[src/rtl/vga_scan_gen_pkg.sv]
// Shared 640x480@60 raster constants and sync polarity used by the scan
// generator and the flag renderers.
package vga_scan_gen_pkg;

    localparam int DEF_H_VIS  = 640;
    localparam int DEF_H_FP   = 16;
    localparam int DEF_H_SYNC = 96;
    localparam int DEF_H_BP   = 48;
    localparam int DEF_V_VIS  = 480;
    localparam int DEF_V_FP   = 10;
    localparam int DEF_V_SYNC = 2;
    localparam int DEF_V_BP   = 33;

    localparam int H_TOTAL = DEF_H_VIS + DEF_H_FP + DEF_H_SYNC + DEF_H_BP;
    localparam int V_TOTAL = DEF_V_VIS + DEF_V_FP + DEF_V_SYNC + DEF_V_BP;

    // Level driven on hsync/vsync during the sync pulse.
    localparam logic SYNC_ACTIVE = 1'b0;

    // Inclusive range test on a 10-bit scan coordinate.
    function automatic logic in_range(input logic [9:0] v,
                                      input logic [9:0] lo,
                                      input logic [9:0] hi);
        return (v >= lo) && (v <= hi);
    endfunction

endpackage

[src/rtl/vga_scan_gen_btn_sync_edge.sv]
// Two-flop synchronizer for an asynchronous button followed by a
// single-cycle rising-edge detect.
module btn_sync_edge (
    input  logic clk,
    input  logic reset,
    input  logic d_i,
    output logic rise_o
);

    logic r_meta;
    logic r_sync;
    logic r_prev;

    // Synchronizer chain plus one extra stage for edge detection.
    always_ff @(posedge clk) begin
        if (reset) begin
            r_meta <= 1'b0;
            r_sync <= 1'b0;
            r_prev <= 1'b0;
        end else begin
            r_meta <= d_i;
            r_sync <= r_meta;
            r_prev <= r_sync;
        end
    end

    assign rise_o = r_sync & ~r_prev;

endmodule

[src/rtl/vga_scan_gen.sv]
// Raster timing generator: scan counters, registered sync/enable decode,
// pad-side delay pipe, frame counter and flag-selection sequencer.
module vga_scan_gen
    import vga_scan_gen_pkg::*;
#(
    parameter int H_VIS       = DEF_H_VIS,
    parameter int H_FP        = DEF_H_FP,
    parameter int H_SYNC      = DEF_H_SYNC,
    parameter int H_BP        = DEF_H_BP,
    parameter int V_VIS       = DEF_V_VIS,
    parameter int V_FP        = DEF_V_FP,
    parameter int V_SYNC      = DEF_V_SYNC,
    parameter int V_BP        = DEF_V_BP,
    parameter int PIPE        = 1,
    parameter int NUM_FLAGS   = 8,
    parameter int HOLD_FRAMES = 300
) (
    input  logic       clk,
    input  logic       reset,
    input  logic       btn_i,
    input  logic       pause_i,
    output logic [9:0] pix_x,
    output logic [9:0] pix_y,
    output logic       display_on,
    output logic       hsync,
    output logic       vsync,
    output logic       hsync_o,
    output logic       vsync_o,
    output logic       de_o,
    output logic       frame_tick,
    output logic [7:0] frame_cnt,
    output logic [3:0] flag_sel
);

    localparam logic [9:0] H_LAST  = 10'(H_VIS + H_FP + H_SYNC + H_BP - 1);
    localparam logic [9:0] V_LAST  = 10'(V_VIS + V_FP + V_SYNC + V_BP - 1);
    localparam logic [9:0] H_VIS_L = 10'(H_VIS);
    localparam logic [9:0] V_VIS_L = 10'(V_VIS);
    localparam logic [9:0] H_SS    = 10'(H_VIS + H_FP);
    localparam logic [9:0] H_SE    = 10'(H_VIS + H_FP + H_SYNC - 1);
    localparam logic [9:0] V_SS    = 10'(V_VIS + V_FP);
    localparam logic [9:0] V_SE    = 10'(V_VIS + V_FP + V_SYNC - 1);
    localparam logic [3:0] FLAG_LAST = 4'(NUM_FLAGS - 1);
    localparam logic [9:0] HOLD_LAST = 10'(HOLD_FRAMES - 1);

    logic [9:0]      r_x, r_y;
    logic            r_hsync, r_vsync, r_de, r_tick;
    logic [PIPE-1:0] r_hs_pipe, r_vs_pipe, r_de_pipe;
    logic [7:0]      r_frame_cnt;
    logic [3:0]      r_flag;
    logic [9:0]      r_hold;
    logic            r_adv_pending;

    logic [9:0] w_x_next, w_y_next;
    logic       w_x_wrap, w_frame_wrap;
    logic       w_rise, w_adv;

    btn_sync_edge u_btn (
        .clk    (clk),
        .reset  (reset),
        .d_i    (btn_i),
        .rise_o (w_rise)
    );

    // Next scan position; the sync decode uses it so outputs line up with pix_x/pix_y.
    always_comb begin
        w_x_wrap     = (r_x == H_LAST);
        w_frame_wrap = w_x_wrap && (r_y == V_LAST);
        w_x_next     = w_x_wrap ? 10'd0 : r_x + 10'd1;
        w_y_next     = r_y;
        if (w_x_wrap)
            w_y_next = (r_y == V_LAST) ? 10'd0 : r_y + 10'd1;
        w_adv = r_adv_pending | w_rise | (!pause_i && (r_hold == HOLD_LAST));
    end

    // Scan counters, sync/enable decode and the wrap-driven frame tick.
    always_ff @(posedge clk) begin
        if (reset) begin
            r_x     <= 10'd0;
            r_y     <= 10'd0;
            r_hsync <= ~SYNC_ACTIVE;
            r_vsync <= ~SYNC_ACTIVE;
            r_de    <= 1'b1;
            r_tick  <= 1'b0;
        end else begin
            r_x     <= w_x_next;
            r_y     <= w_y_next;
            r_hsync <= in_range(w_x_next, H_SS, H_SE) ? SYNC_ACTIVE : ~SYNC_ACTIVE;
            r_vsync <= in_range(w_y_next, V_SS, V_SE) ? SYNC_ACTIVE : ~SYNC_ACTIVE;
            r_de    <= (w_x_next < H_VIS_L) && (w_y_next < V_VIS_L);
            r_tick  <= w_frame_wrap;
        end
    end

    // Delay line matching the registered colour path; flushed to idle levels on reset.
    always_ff @(posedge clk) begin
        if (reset) begin
            r_hs_pipe <= '1;
            r_vs_pipe <= '1;
            r_de_pipe <= '0;
        end else begin
            r_hs_pipe <= PIPE'({r_hs_pipe, r_hsync});
            r_vs_pipe <= PIPE'({r_vs_pipe, r_vsync});
            r_de_pipe <= PIPE'({r_de_pipe, r_de});
        end
    end

    // Frame count and flag rotation; everything changes only on the tick so a frame never tears.
    always_ff @(posedge clk) begin
        if (reset) begin
            r_frame_cnt   <= 8'd0;
            r_flag        <= 4'd0;
            r_hold        <= 10'd0;
            r_adv_pending <= 1'b0;
        end else if (r_tick) begin
            r_frame_cnt   <= r_frame_cnt + 8'd1;
            r_adv_pending <= 1'b0;
            if (w_adv) begin
                r_flag <= (r_flag == FLAG_LAST) ? 4'd0 : r_flag + 4'd1;
                r_hold <= 10'd0;
            end else if (!pause_i) begin
                r_hold <= r_hold + 10'd1;
            end
        end else if (w_rise) begin
            r_adv_pending <= 1'b1;
        end
    end

    assign pix_x      = r_x;
    assign pix_y      = r_y;
    assign display_on = r_de;
    assign hsync      = r_hsync;
    assign vsync      = r_vsync;
    assign hsync_o    = r_hs_pipe[PIPE-1];
    assign vsync_o    = r_vs_pipe[PIPE-1];
    assign de_o       = r_de_pipe[PIPE-1];
    assign frame_tick = r_tick;
    assign frame_cnt  = r_frame_cnt;
    assign flag_sel   = r_flag;

endmodule

[config.mk]
export PLATFORM = asap7
export DESIGN_NAME = vga_scan_gen
export DESIGN_NICKNAME = d
export VERILOG_FILES = /design/src/rtl/vga_scan_gen_pkg.sv /design/src/rtl/vga_scan_gen_btn_sync_edge.sv /design/src/rtl/vga_scan_gen.sv
export SDC_FILE = /design/constraint.sdc
export NUM_CORES = 1
export LEC_CHECK = 0
export CELL_PAD_IN_SITES_DETAIL_PLACEMENT = 1
export CELL_PAD_IN_SITES_GLOBAL_PLACEMENT = 1
export CORE_AREA = 1 1 10.1 10.3
export CORNER = BC
export DETAILED_ROUTE_END_ITERATION = 10
export DIE_AREA = 0 0 11.1 11.3
export DONT_BUFFER_PORTS = 1
export PLACE_DENSITY_LB_ADDON = 0.12
export SLEW_MARGIN = 20
export SYNTH_ARGS = -nofsm -noshare
export SYNTH_HDL_FRONTEND = slang
export SYNTH_SLANG_ARGS = --single-unit
[constraint.sdc]
# times in ps, capacitances in fF
create_clock -name clk -period 260 [get_ports clk]
set_clock_uncertainty 20 [all_clocks]
set_input_delay 26 -clock clk [delete_from_list [all_inputs] [get_ports clk]]
set_output_delay 26 -clock clk [all_outputs]
set_load 0.5 [all_outputs]
[asap7_excerpts/config.mk]
# Some lines of asap7/config.mk
# The design's config.mk overrides what is set with ?=.
export DONT_USE_CELLS          = *x1p*_ASAP7* *xp*_ASAP7*
export DONT_USE_CELLS          += SDF* ICG*
export IO_PLACER_H             ?= M4
export IO_PLACER_V             ?= M5
export PLACE_DENSITY ?= 0.60
export MIN_ROUTING_LAYER       ?= M2
export MIN_CLK_ROUTING_LAYER   ?= M4
export MAX_ROUTING_LAYER       ?= M7
[asap7_excerpts/tech.lef]
# Some lines of asap7/lef/asap7_tech_1x_201209.lef
LAYER M2
  TYPE ROUTING ;
  DIRECTION HORIZONTAL ;
  WIDTH 0.018 ;
  PITCH 0.045 0.036 ;
END M2
LAYER M3
  TYPE ROUTING ;
  DIRECTION VERTICAL ;
  PITCH 0.036 ;
  WIDTH 0.018 ;
END M3
LAYER M4
  TYPE ROUTING ;
  DIRECTION HORIZONTAL ;
  PITCH 0.048 ;
  WIDTH 0.024 ;
END M4
LAYER M5
  TYPE ROUTING ;
  DIRECTION VERTICAL ;
  PITCH 0.048 ;
  WIDTH 0.024 ;
END M5
LAYER M6
  TYPE ROUTING ;
  DIRECTION HORIZONTAL ;
  PITCH 0.064 ;
  WIDTH 0.032 ;
END M6
LAYER M7
  TYPE ROUTING ;
  DIRECTION VERTICAL ;
  PITCH 0.064 ;
  WIDTH 0.032 ;
  TYPE ROUTING ;
  DIRECTION VERTICAL ;
END M7
# Some lines of asap7/lef/asap7sc7p5t_28_R_1x_220121a.lef
SITE asap7sc7p5t
  CLASS CORE ;
  SIZE 0.054 BY 0.270 ;
END asap7sc7p5t
[asap7_excerpts/setRC.tcl]
# Some lines of asap7/setRC.tcl
# Resistance in kohm and capacitance in fF, per um of wire. Final timing uses extracted values instead.
set_layer_rc -layer M2 -resistance 4.62311E-02 -capacitance 1.84542E-01
set_layer_rc -layer M3 -resistance 3.63251E-02 -capacitance 1.53955E-01
set_layer_rc -layer M4 -resistance 2.03083E-02 -capacitance 1.89434E-01
set_layer_rc -layer M5 -resistance 1.93005E-02 -capacitance 1.71593E-01
set_layer_rc -layer M6 -resistance 1.18619E-02 -capacitance 1.76146E-01
set_layer_rc -layer M7 -resistance 1.25311E-02 -capacitance 1.47030E-01
set_wire_rc -signal -resistance 3.23151E-02 -capacitance 1.73323E-01
set_wire_rc -clock -resistance 5.13971E-02 -capacitance 1.44549E-01
[asap7_excerpts/cells.lib]
/* Parts of the Liberty data used for synthesis and timing (excerpt, values as in the source). It
   holds, for a selection of cell families, the type with the most instances after synthesis of the
   first run. It also covers part of the worst setup path after layout of the first run. Some of
   that path's arcs have their delay table, with only the index points near the path's slews and
   loads. Where several tables fit an arc's edges, the slowest sets its delay; tables that set no
   delay on this path are left out. Units and nominal conditions, the same in each file, are given
   once. Everything else is left out. */
/* asap7/lib/NLDM/asap7sc7p5t_INVBUF_RVT_FF_nldm_220122.lib.gz */
library (asap7sc7p5t_INVBUF_RVT_FF_nldm_211120) {
  delay_model : table_lookup;
  capacitive_load_unit (1,ff);
  leakage_power_unit : "1pW";
  time_unit : "1ps";
  voltage_unit : "1V";
  input_threshold_pct_fall : 50;
  input_threshold_pct_rise : 50;
  nom_temperature : 0;
  nom_voltage : 0.77;
  output_threshold_pct_fall : 50;
  output_threshold_pct_rise : 50;
  slew_lower_threshold_pct_fall : 10;
  slew_lower_threshold_pct_rise : 10;
  slew_upper_threshold_pct_fall : 90;
  slew_upper_threshold_pct_rise : 90;
  operating_conditions (PVT_0P77V_0C) {
    process : 1;
    temperature : 0;
    voltage : 0.77;
  }
  lu_table_template (delay_template_7x7_x1) {
    variable_1 : input_net_transition;
    variable_2 : total_output_net_capacitance;
  }
  cell (BUFx3_ASAP7_75t_R) {
    area : 0.08748;
    pin (Y) {
      direction : output;
      function : "A";
      timing () {
        related_pin : "A";
        timing_sense : positive_unate;
        timing_type : combinational;
        cell_fall (delay_template_7x7_x1) {
          index_1 ("40, 80, 160");
          index_2 ("2.88, 5.76");
          values ( \
            "23.1935, 26.0286", \
            "29.7985, 32.795", \
            "38.8452, 42.1467" \
          );
        }
      }
    }
    pin (A) {
      direction : input;
      capacitance : 0.693513;
    }
  }
  cell (INVx1_ASAP7_75t_R) {
    area : 0.04374;
    leakage_power () {
      value : 32.6162;
    }
    pin (Y) {
      direction : output;
      function : "!A";
    }
    pin (A) {
      direction : input;
      capacitance : 0.683716;
    }
  }
}
/* asap7/lib/NLDM/asap7sc7p5t_OA_RVT_FF_nldm_211120.lib.gz */
library (asap7sc7p5t_OA_RVT_FF_nldm_211120) {
  lu_table_template (delay_template_7x7_x1) {
    variable_1 : input_net_transition;
    variable_2 : total_output_net_capacitance;
  }
  cell (OA21x2_ASAP7_75t_R) {
    area : 0.10206;
    pin (Y) {
      direction : output;
      function : "(A1 * B) + (A2 * B)";
      timing () {
        related_pin : "B";
        timing_sense : positive_unate;
        timing_type : combinational;
        when : "(A1 * A2)";
        cell_fall (delay_template_7x7_x1) {
          index_1 ("10, 20");
          index_2 ("1.44, 2.88");
          values ( \
            "14.1352, 16.1933", \
            "17.1927, 19.2881" \
          );
        }
      }
    }
    pin (A1) {
      direction : input;
      capacitance : 0.618357;
    }
    pin (A2) {
      direction : input;
      capacitance : 0.64849;
    }
    pin (B) {
      direction : input;
      capacitance : 0.636321;
    }
  }
}
/* asap7/lib/NLDM/asap7sc7p5t_SIMPLE_RVT_FF_nldm_211120.lib.gz */
library (asap7sc7p5t_SIMPLE_RVT_FF_nldm_250407) {
  lu_table_template (delay_template_7x7) {
    variable_1 : input_net_transition;
    variable_2 : total_output_net_capacitance;
  }
  cell (AND3x1_ASAP7_75t_R) {
    area : 0.08748;
    cell_leakage_power : 64.4823;
    leakage_power () {
      value : 64.4823;
    }
    pin (Y) {
      direction : output;
      function : "(A * B * C)";
    }
    pin (A) {
      direction : input;
      capacitance : 0.653322;
    }
    pin (B) {
      direction : input;
      capacitance : 0.612447;
    }
    pin (C) {
      direction : input;
      capacitance : 0.645417;
    }
  }
  cell (NOR2x1_ASAP7_75t_R) {
    area : 0.08748;
    cell_leakage_power : 45.8729;
    leakage_power () {
      value : 45.8729;
    }
    pin (Y) {
      direction : output;
      function : "(!A * !B)";
    }
    pin (A) {
      direction : input;
      capacitance : 1.08944;
    }
    pin (B) {
      direction : input;
      capacitance : 1.10419;
    }
  }
  cell (OR3x1_ASAP7_75t_R) {
    area : 0.08748;
    cell_leakage_power : 72.8067;
    leakage_power () {
      value : 72.8067;
    }
    pin (Y) {
      direction : output;
      function : "(A) + (B) + (C)";
    }
    pin (A) {
      direction : input;
      capacitance : 0.653695;
    }
    pin (B) {
      direction : input;
      capacitance : 0.613187;
    }
    pin (C) {
      direction : input;
      capacitance : 0.646268;
    }
  }
  cell (OR4x1_ASAP7_75t_R) {
    area : 0.10206;
    pin (Y) {
      direction : output;
      function : "(A) + (B) + (C) + (D)";
      timing () {
        related_pin : "B";
        timing_sense : positive_unate;
        timing_type : combinational;
        cell_fall (delay_template_7x7) {
          index_1 ("10, 20");
          index_2 ("0.72, 1.44, 2.88, 5.76");
          values ( \
            "24.6858, 27.5613, 32.2623, 40.1823", \
            "26.8262, 29.6945, 34.3977, 42.3257" \
          );
        }
      }
    }
    pin (A) {
      direction : input;
      capacitance : 0.65693;
    }
    pin (B) {
      direction : input;
      capacitance : 0.613645;
    }
    pin (C) {
      direction : input;
      capacitance : 0.612334;
    }
    pin (D) {
      direction : input;
      capacitance : 0.630443;
    }
  }
  cell (OR5x1_ASAP7_75t_R) {
    area : 0.11664;
    pin (Y) {
      direction : output;
      function : "(A) + (B) + (C) + (D) + (E)";
      timing () {
        related_pin : "E";
        timing_sense : positive_unate;
        timing_type : combinational;
        cell_fall (delay_template_7x7) {
          index_1 ("10, 20");
          index_2 ("0.72, 1.44, 2.88");
          values ( \
            "32.3439, 35.5111, 40.6736", \
            "33.7983, 36.968, 42.1233" \
          );
        }
      }
    }
    pin (A) {
      direction : input;
      capacitance : 0.56734;
    }
    pin (B) {
      direction : input;
      capacitance : 0.522478;
    }
    pin (C) {
      direction : input;
      capacitance : 0.520474;
    }
    pin (D) {
      direction : input;
      capacitance : 0.52088;
    }
    pin (E) {
      direction : input;
      capacitance : 0.561649;
    }
  }
}
/* asap7/lib/NLDM/asap7sc7p5t_SEQ_RVT_FF_nldm_220123.lib */
library (asap7sc7p5t_SEQ_RVT_FF_nldm_220123) {
  lu_table_template (delay_template_7x7) {
    variable_1 : input_net_transition;
    variable_2 : total_output_net_capacitance;
  }
  cell (DFFHQNx1_ASAP7_75t_R) {
    area : 0.2916;
    leakage_power () {
      value : 150.698;
    }
    pin (QN) {
      direction : output;
      function : "IQN";
      timing () {
        related_pin : "CLK";
        timing_sense : non_unate;
        timing_type : rising_edge;
        cell_fall (delay_template_7x7) {
          index_1 ("20, 40");
          index_2 ("0.72, 1.44");
          values ( \
            "36.461, 40.0331", \
            "40.3932, 43.9543" \
          );
        }
      }
    }
    pin (CLK) {
      direction : input;
      capacitance : 0.52201;
    }
    pin (D) {
      direction : input;
      capacitance : 0.62135;
    }
    ff (IQN,IQNN) {
      clocked_on : "CLK";
      next_state : "!D";
    }
  }
}
# The excerpt's cells in the synthesized netlist of the first run
# cell_type count area_um2
set synth_cells_by_type {}
lappend synth_cells_by_type {DFFHQNx1 53 15.455}
lappend synth_cells_by_type {INVx1 45 1.968}
lappend synth_cells_by_type {AND3x1 24 2.100}
lappend synth_cells_by_type {NOR2x1 16 1.400}
lappend synth_cells_by_type {OR3x1 16 1.400}
lappend synth_cells_by_type {OA21x2 9 0.919}
lappend synth_cells_by_type {OR4x1 7 0.714}
lappend synth_cells_by_type {OR5x1 6 0.700}
lappend synth_cells_by_type {{other types (21)} 93 10.352}
lappend synth_cells_by_type {total 269 35.007}

# Cell delays on the worst setup path of the routed design of the first run
# Extracted parasitics: loads include the wires, and delays are computed at the effective capacitance, not at the whole load.
dict set report layout_path_start {
  path_kind {register to register}
  launch_clk_at_ps 43.0
}
# cell_type arc edge_in_out wire_delay_in_ps in_slew_ps output_load_fF arc_delay_ps out_arrival_ps
set layout_arcs {}
lappend layout_arcs {DFFHQNx1 CLK->QN rise->fall 0.0 35.3 1.36 42.6 85.6}
lappend layout_arcs {OR5x1 E->Y fall->fall 0.1 16.8 1.58 36.9 122.6}
lappend layout_arcs {OR5x1 A->Y fall->fall 0.2 16.2 6.35 45.3 168.1}
lappend layout_arcs {BUFx3 A->Y fall->fall 0.8 41.0 4.75 25.0 193.9}
lappend layout_arcs {OR4x1 B->Y fall->fall 0.5 13.0 1.45 28.2 222.6}
lappend layout_arcs {OA21x2 B->Y fall->fall 0.1 13.9 0.63 14.2 236.9}
lappend layout_arcs {OR5x1 D->Y fall->fall 0.0 6.0 0.68 31.0 267.9}
dict set report layout_capture {
  arrival_time_ps 268.0
  t_required_ps 282.0
  slack_ps 14.0
}

==> metrics.csv, run 1 <==
metric;value;unit
run status;finished clean;
DR WL M4;49;µm
DR WL/cell;1.64;µm
DRC errors left;0;
drt pass-1 iters;2;
die height;11.3;µm
postcts setup bufs;0;
largest net degree at the start of global routing;23;
first-pass GRT wire length;1010;µm
final hold violation count;0;
Critical Path Max Stage Delay;45;ps
Slew HR;77.8;%
global route overflow;0;
WP data arrival;268;ps
Max Slew Vio Count;0;
routability cong.;0.499;
leading area contributor after synthesis;DFFHQNx1;
wire length on M2;252;µm
vias per inst;6.01;
Post-DRT Antenna Nets;0;
placed wire-length estimate;456;µm
Initial Util;42.0;%
H-tree depth;2;
Top cell by count, worst path;OR5x1;
hold worst-path end;display_on;
nets;297;
Worst Max-Slew Pin Slew;70.9;ps
maximum VDD drop;0.00275;V
register area share after synthesis;44.1;%
CORE AREA;83.3;µm²
worst r2r src;pix_x[4];
hold_sp;reset;
gr usage total;6.15;%
Die W;11.1;µm
Critical Path Source Type;register;
Setup crit end kind;register;
R2R Setup Slk;14;ps
Skew-Pair Late Insertion Delay;43;ps
Buffers on Ports;0;
worst hold path type;in2reg;
count of final setup violators;0;
Max-Cap Viols;0;
CP max-delay cell;OR5x1;
clk root buf;BUFx2;
CTS max path bufs;2;
Synth Cell Area;35.0;µm²
post-layout instance area;39.0;µm²
Reg2Reg Capture Point;vsync;
Crit path required time;282;ps
Post-Synthesis Cells;269;
final period utilization;94.6;%
Leak;24.7;nW
# rows;34;
synth top area cells;DFFHQNx1 (44%), AND3x1 (6.0%), INVx1 (5.6%);
Inserted Diodes;0;
Yosys reg bits;53;
via count;2174;
Syn Nets;273;
Peak Freq;4.07;GHz
RSZ-0062 raised after global routing;false;
post-synth top area share;44.1;%
M3 WL post-DR;266;µm
share of layout cells above drive strength 1;31.0;%
clock buffer count from CTS;5;
CTS tree;built;
WS Path Type;reg2reg;
num ports;43;
First DRT Iteration DRCs;31;
worst hold path depth;4;
Tmin final;246;ps
clk sinks;53;
CP cell instances;OR5x1 -> OR5x1 -> BUFx3 -> OR4x1 -> OA21x2 -> OR5x1;
Die ar.;125;µm²
Fillers;558;
DRT Wirelength;594;µm
worst-path fanout max;8;
Synth Warn #;1;
Placed Area;37.6;µm²
total negative slack;0;ps
Clock transition at path regs;35;ps
synthesis-to-layout area growth;11.4;%
reg2reg path depth;6;
syn avg cell area;0.130;µm²
number of global-route vias before repair;2202;
count of cell types in the netlist;29;
Cell Pwr Density;12200;nW/µm²
## placed cells by master, fill, tap and decap left out, types with 3 or more instances in the layout
cell / synthesis / routed
INVx1: 45 / 45
XNOR2x2: 10 / 10
DFFHQNx1: 53 / 53
OR4x1: 7 / 7
AO21x1: 5 / 5
OA211x2: 3 / 3
AND3x1: 24 / 24
NAND2x1: 12 / 12
BUFx3: 0 / 14
XOR2x2: 5 / 5
AND2x2: 16 / 16
NOR2x1: 16 / 16
OR5x1: 6 / 6
OR2x2: 5 / 5
OA21x2: 9 / 9
AND4x2: 4 / 4
OAI21x1: 9 / 9
BUFx2: 6 / 16
OR3x1: 16 / 16
## worst max-delay path, delay by kind of cell (launching register included)
family	cells	cell delay, ps
AO/OA/AOI/OAI	1	14
buffers and inverters	1	25
flip-flops	1	43
AND/OR/NAND/NOR	4	141
## cell type report
| cell class | count | area (µm²) | share of cell area [%] |
|---|---|---|---|
| inverters | 46 | 2.03 | 5.20 |
| clock inverters | 1 | 0.0729 | 0.187 |
| multi-input cells | 162 | 16.8 | 43.1 |
| flip-flops and latches | 53 | 15.5 | 39.6 |
| clock buffers | 7 | 0.554 | 1.42 |
| well taps | 68 | 1.98 | 5.09 |
| repair buffers | 25 | 2.10 | 5.39 |
## layer usage
layer	track usage [%]	vias up	share of wire [%]
M3	12.0	64	45
M7	0	-	0
M1	-	925	-
M5	1.95	0	4.2
M4	2.84	29	8.2
M2	13.3	1156	42
M6	0	0	0
## how the worst max path moves through the flow
stage / slack, ps / from / cells past startpoint / to
finish: 14 / pix_x[4] / 6 / vsync
global route: 6 / pix_x[3] / 6 / vsync
CTS: 13 / pix_x[2] / 6 / vsync
detailed placement: 12 / pix_x[3] / 6 / vsync
global placement: 13 / pix_x[4] / 6 / vsync
floorplan: 5 / pix_x[3] / 8 / display_on
## synthesized netlist by cell type (all sizes together)
cell type,n
AOI21,2
OA211,3
AND4,6
AO21,7
NOR3,2
NAND2,12
XNOR2,11
NOR2,16
OR2,6
XOR2,5
BUF,8
OR5,6
NAND3,1
AND3,24
OR4,7
INV,46
OR3,18
DFFHQN,53
OA21,9
AND2,16
AOI211,2
OAI21,9
## kinds of logic after synthesis
| kind of cell | synth area share, % |
|---|---|
| AO/OA/AOI/OAI | 10.1 |
| buffers and inverters | 7.87 |
| XOR/XNOR | 7.37 |
| AND/OR/NAND/NOR | 30.5 |
| flip-flops | 44.1 |
## through the flow
step	power, mW	setup slack, ps	std cells	utilization, %	hold slack (ps)
2_1_floorplan	0.337	4.74	269	-	8.15
3_3_place_gp	0.340	13.2	344	45.2	4.26
3_5_place_dp	0.340	11.9	344	45.2	4.30
4_1_cts	0.477	13.0	362	46.8	4.06
5_1_grt	0.486	6.01	362	46.8	4.39
6_report	0.474	14.0	362	46.8	5.95
## where the power goes
group / internal [mW] / total [mW] / switching [mW]
sequential: 0.308 / 0.310 / 0.00139
combinational: 0.0106 / 0.0227 / 0.0121
clock: 0.0428 / 0.141 / 0.0986
## timing repair
action | 4_1_cts | 5_1_grt
hold buffers | 10 | 0
gates resized for setup | 0 | 0
hold endpoints to repair | 24 | 0
## state kept, by name, summed over array words and instances, names as in the netlist, 4 cells and up
name and count:
pix_x 10, pix_y 10, r_hold 10, frame_cnt 8, flag_sel 4
Note: power is estimated with default switching activity, not from simulation.
==> run 2, diff against run 1 <==
Settings changed: SETUP_SLACK_MARGIN from default to 50.0.
==> run 2 against run 1 <==
  * Worst hold slack got worse by 3.5 ps
  * Cell count increased by 8.8%
  * Non-clock buffer count up 32
  * Cell area is 9.4% higher
  * Utilization rose by 4.4 points
  * Highest routed layer unchanged
  * Critical path type unchanged
==> metrics.csv, run 2 (same netlist as run 1, synthesis figures left out) <==
metric;value;unit;change
clk sinks;53;;unchanged
Slew HR;87.1;%;was 77.8%
DR WL/cell;1.71;µm;was 1.64 µm
placed wire-length estimate;457;µm;was 456 µm
RSZ-0062 raised after global routing;true;;was false
Register Area;15.5;µm²;unchanged
Die W;11.1;µm;unchanged
Max-Cap Viols;0;;unchanged
# rows;34;;unchanged
Critical Path Max Stage Delay;44;ps;was 45 ps
die height;11.3;µm;unchanged
Critical Path Source Type;register;;unchanged
global route overflow;0;;unchanged
CP max-delay cell;OR5x2;;was OR5x1
Placed Area;37.4;µm²;was 37.6 µm²
most frequent cells in the layout;DFFHQNx1 (53), INVx1 (45), BUFx2 (34);;was DFFHQNx1 (53), INVx1 (45), AND3x1 (24)
via count;2343;;was 2174
final hold violation count;0;;unchanged
Inserted Diodes;0;;unchanged
Cell Pwr Density;13500;nW/µm²;was 12200 nW/µm²
area of the multi-input gates;17.1;µm²;was 16.8 µm²
Buffers on Ports;0;;unchanged
DRC errors left;0;;unchanged
total negative slack;0;ps;unchanged
DRT Wirelength;673;µm;was 594 µm
Clock transition at path regs;36;ps;was 35 ps
Post-DRT Antenna Nets;0;;unchanged
first-pass GRT wire length;1090;µm;was 1010 µm
CP cell instances;OR5x1 -> OR5x2 -> OR2x2 -> OR4x1 -> XNOR2x2 -> AND2x2;;was OR5x1 -> OR5x1 -> BUFx3 -> OR4x1 -> OA21x2 -> OR5x1
CTS tree;built;;unchanged
commonest non-fill, non-tap cell in the layout;DFFHQNx1;;unchanged
Crit path required time;276;ps;was 282 ps
maximum VDD drop;0.00500;V;was 0.00275 V
H-tree depth;2;;unchanged
nets;329;;was 297
worst hold path type;in2reg;;unchanged
num ports;43;;unchanged
DP Cell Count;342;;was 344
Tmin final;238;ps;was 246 ps
vias per inst;5.95;;was 6.01
count of final setup violators;0;;unchanged
run status;finished clean;;unchanged
WP data arrival;254;ps;was 268 ps
Post-Layout Cell Count;394;;was 362
Fillers;598;;was 558
Max Slew Vio Count;0;;unchanged
share of layout cells above drive strength 1;39.3;%;was 31.0%
clk root buf;BUFx2;;unchanged
Peak Freq;4.20;GHz;was 4.07 GHz
worst-path fanout max;7;;was 8
CORE AREA;83.3;µm²;unchanged
clock buffer count from CTS;5;;unchanged
WS Path Type;reg2reg;;unchanged
Leak;29.4;nW;was 24.7 nW
Setup crit end kind;register;;unchanged
drt pass-1 iters;3;;was 2
First DRT Iteration DRCs;65;;was 31
Worst Max-Slew Pin Slew;41.4;ps;was 70.9 ps
Die ar.;125;µm²;unchanged
number of global-route vias before repair;2352;;was 2202
synthesis-to-layout area growth;21.8;%;was 11.4%
CTS max path bufs;2;;unchanged
Final Hold Slack;2.47;ps;was 5.95 ps
largest net degree at the start of global routing;21;;was 23
final period utilization;91.5;%;was 94.6%
routability cong.;0.532;;was 0.499
post-layout instance area;42.6;µm²;was 39.0 µm²
gr usage total;6.68;%;was 6.15%
Skew-Pair Late Insertion Delay;44;ps;was 43 ps
Initial Util;42.0;%;unchanged
==> run 2: cell count changes in the layout (fill, tap and decap cells not counted), sizes merged <==
cell,before,now
INV,47,46
BUF,32,65
==> run 2: report_power, final <==
part / internal (mW) / switching (mW)
combinational: 0.0149 / 0.0135
sequential: 0.308 / 0.00138
clock: 0.134 / 0.103
==> run 2: path summary, 6_finish.rpt <==
| path | start | endpoint | slack [ps] | depth (start not counted) |
|---|---|---|---|---|
| setup / recovery | pix_x[4] | pix_y[8] | 22 | 6 |
| hold / removal | reset | u_btn.r_prev | 2 | 5 |
| setup reg to reg | pix_x[4] | pix_y[8] | 22 | 6 |
| hold reg to reg | hsync | hsync_o | 12 | 1 |
==> run 2: final cells by class <==
type                            count  area share, %
Inverter                           46           4.75
Timing Repair Buffer               57           11.2
Multi-Input combinational cell    162           40.1
Tap cell                           68           4.65
Sequential cell                    53           36.2
Clock buffer                        8           3.08
==> run 2: worst max-delay path, delay by kind of cell, from the launching register on <==
| family | cells | cell delay (ps) |
|---|---|---|
| and+or+nand+nor | 5 | 144 |
| DFF | 1 | 43 |
| xor gates and xnor gates | 1 | 22 |
==> run 2: routing by layer <==
layer	part of all wire [%]	wire [µm]	global-route usage, %	vias to the layer above
M1	-	-	-	989
M6	0	0	0	0
M2	40	268	14.1	1253
M5	3.9	26	1.81	0
M7	0	0	0	-
M3	50	335	13.9	67
M4	6.4	43	2.65	34
==> run 2: stage by stage <==
| step | power, mW | worst slack, ps | util (%) |
|---|---|---|---|
| floorplan | 0.337 | 4.84 | - |
| global placement | 0.339 | 16.2 | 44.9 |
| detailed placement | 0.339 | 13.2 | 44.9 |
| CTS | 0.576 | 20.2 | 49.9 |
| global route | 0.589 | 16.1 | 51.2 |
| finish | 0.576 | 22.1 | 51.2 |
==> run 2: repair_timing <==
action,CTS,global route
setup buffers,10,6
pin swaps,9,11
gates resized for setup,3,6
endpoints found under the hold margin,23,10
hold buffers,25,3
endpoints found under the setup margin,18,19
==> run 3, diff against run 2 <==
Settings changed: PLACE_DENSITY from default to 0.81, PLACE_DENSITY_LB_ADDON 0.12 to default.
==> run 3 against run 2 <==
  * The flow now finishes with violations (hold timing)
  * Count of clock-buffer cells in the layout fell by 1
  * Utilization fell by 1.4 points
  * Clock power fell by 41%
  * Flip-flop and latch count did not move
  * Via count rose by 0.17%
  * Sequential share of layout area rose by 0.99 points
  * Die area did not move
  * Sequential power barely moved
  * Worst setup slack improved by 1.7 ps
  * Fmax rose by 0.70%
  * Worst hold slack got worse by 48 ps
  * Register-to-register slack improved by 2 ps
  * Critical path type unchanged
  * Critical endpoint is now vsync
  * Highest routed layer unchanged
==> metrics.csv, run 3 (same netlist as run 1, synthesis figures left out) <==
metric;value;unit;change
sw frac;23.3;%;was 20.6%
share of layout cells above drive strength 1;38.4;%;was 39.3%
Buffers on Ports;0;;unchanged
count of final setup violators;0;;unchanged
Post-Layout Cell Count;391;;was 394
clk sinks;53;;unchanged
synthesis-to-layout area growth;18.6;%;was 21.8%
maximum VDD drop;0.00263;V;was 0.00500 V
clk root buf;BUFx2;;unchanged
total internal power;364;µW;was 457 µW
CORE AREA;83.3;µm²;unchanged
Skew-Pair Late Insertion Delay;43;ps;was 44 ps
CTS tree;built;;unchanged
Psw;110;µW;was 118 µW
drt pass-1 iters;2;;was 3
Critical Path Source Type;register;;unchanged
Design Power;475;µW;was 576 µW
Slew HR;86.3;%;was 87.1%
CTS max path bufs;2;;unchanged
first-pass GRT wire length;1090;µm;about the same
global route overflow;0;;unchanged
Die ar.;125;µm²;unchanged
routability cong.;0.528;;was 0.532
M3 WL post-DR;351;µm;was 335 µm
Fillers;566;;was 598
DR WL M4;57;µm;was 43 µm
via count;2347;;was 2343
cts hold-fix bufs;23;;was 25
DRT Wirelength;673;µm;unchanged
WP data arrival;258;ps;was 254 ps
Die W;11.1;µm;unchanged
placed wire-length estimate;485;µm;was 457 µm
First DRT Iteration DRCs;52;;was 65
DRC errors left;0;;unchanged
most frequent cells in the layout;DFFHQNx1 (53), INVx1 (45), BUFx2 (29);;was DFFHQNx1 (53), INVx1 (45), BUFx2 (34)
Peak Freq;4.23;GHz;was 4.20 GHz
Inserted Diodes;0;;unchanged
worst hold path type;in2reg;;unchanged
Initial Util;42.0;%;unchanged
worst-path fanout max;6;;was 7
Leak;28.3;nW;was 29.4 nW
Max-Cap Viols;0;;unchanged
total negative slack;0;ps;unchanged
# rows;34;;unchanged
H-tree depth;2;;unchanged
Worst Max-Slew Pin Slew;43.8;ps;was 41.4 ps
Max Slew Vio Count;0;;unchanged
Clock transition at path regs;36;ps;about the same
Register Area;15.5;µm²;unchanged
Comb power frac;5.1;%;was 4.9%
Tmin final;236;ps;was 238 ps
Crit path required time;282;ps;was 276 ps
clock buffer count from CTS;5;;unchanged
Flop pwr share;65.2;%;was 53.8%
Clock power frac;29.6;%;was 41.3%
area of the multi-input gates;16.9;µm²;was 17.1 µm²
wire length on M2;237;µm;was 268 µm
failing checks;hold timing;;
commonest non-fill, non-tap cell in the layout;DFFHQNx1;;unchanged
die height;11.3;µm;unchanged
DP Cell Count;339;;was 342
final period utilization;90.9;%;was 91.5%
num ports;43;;unchanged
Final Hold Slack;-45.2;ps;was 2.47 ps
Post-DRT Antenna Nets;0;;unchanged
nets;326;;was 329
vias per inst;6.00;;was 5.95
number of global-route vias before repair;2381;;was 2352
DR WL/cell;1.72;µm;was 1.71 µm
final hold violation count;10;;was 0
WS Path Type;reg2reg;;unchanged
gr usage total;6.76;%;was 6.68%
run status;complete, but fails checks;;was finished clean
largest net degree at the start of global routing;25;;was 21
Cell Pwr Density;11400;nW/µm²;was 13500 nW/µm²
Setup crit end kind;register;;unchanged
RSZ-0062 raised after global routing;true;;unchanged
[run 3: changes by cell type in the layout (fill, tap and decap cells not counted)]
cell,change
BUFx24,-2
AND2x4,-3
AND2x2,+3
NAND2x2,-1
NAND2x1,+1
BUFx2,-5
INVx3,+1
BUFx3,+3
[run 3: layout make-up]
| cell class | count | share of cell area (%) |
|---|---|---|
| clock buffers | 7 | 1.33 |
| clock inverters | 1 | 0.176 |
| inverters | 46 | 4.88 |
| multi-input cells | 162 | 40.6 |
| flip-flops and latches | 53 | 37.2 |
| well taps | 68 | 4.78 |
| repair buffers | 54 | 11.0 |
[run 3: layer usage]
layer,vias to the layer above,GRT usage [%],share of wire [%]
M2,1248,12.6,35
M5,0,1.84,3.7
M7,-,0,0
M3,87,14.9,52
M4,29,3.29,8.5
M1,983,-,-
M6,0,0,0
[run 3: stage by stage]
stage	cell area, µm²	worst slack (ps)	utilization (%)
floorplan	35.0	4.84	-
global placement	37.2	17.4	44.7
detailed placement	37.2	14.1	44.7
CTS	40.4	23.4	48.5
global route	41.5	18.1	49.8
finish	41.5	23.8	49.8
[run 3: path summary, 6_finish.rpt]
path	startpoint	cells after the start	slack [ps]	endpoint
worst max-delay path	pix_x[4]	7	24	vsync
worst min-delay path	reset	1	-45	pix_x[7]
worst max register to register	pix_x[4]	7	24	vsync
worst min register to register	hsync	1	17	hsync_o
[run 3: power groups by stage]
stage	clock network, mW	registers, mW	logic (mW)
4_1_cts	0.144	0.310	0.0235
3_3_place_gp	0	0.322	0.0181
2_1_floorplan	0	0.322	0.0147
5_1_grt	0.151	0.310	0.0257
6_report	0.141	0.310	0.0243
3_5_place_dp	0	0.322	0.0182
[run 3: worst max-delay path: stages (launching register included)]
cell and delay [ps]:
DFFHQNx1 42, OR5x1 37, OR5x2 41, BUFx3 19, OAI21x1 10, AND3x1 23, INVx1 9, OR5x1 32
[run 3: timing repair]
item,in CTS,in global routing
endpoints found under the hold margin,23,10
gates resized for setup,3,2
pin swaps,12,11
setup endpoints to repair,17,19
setup buffers,10,11
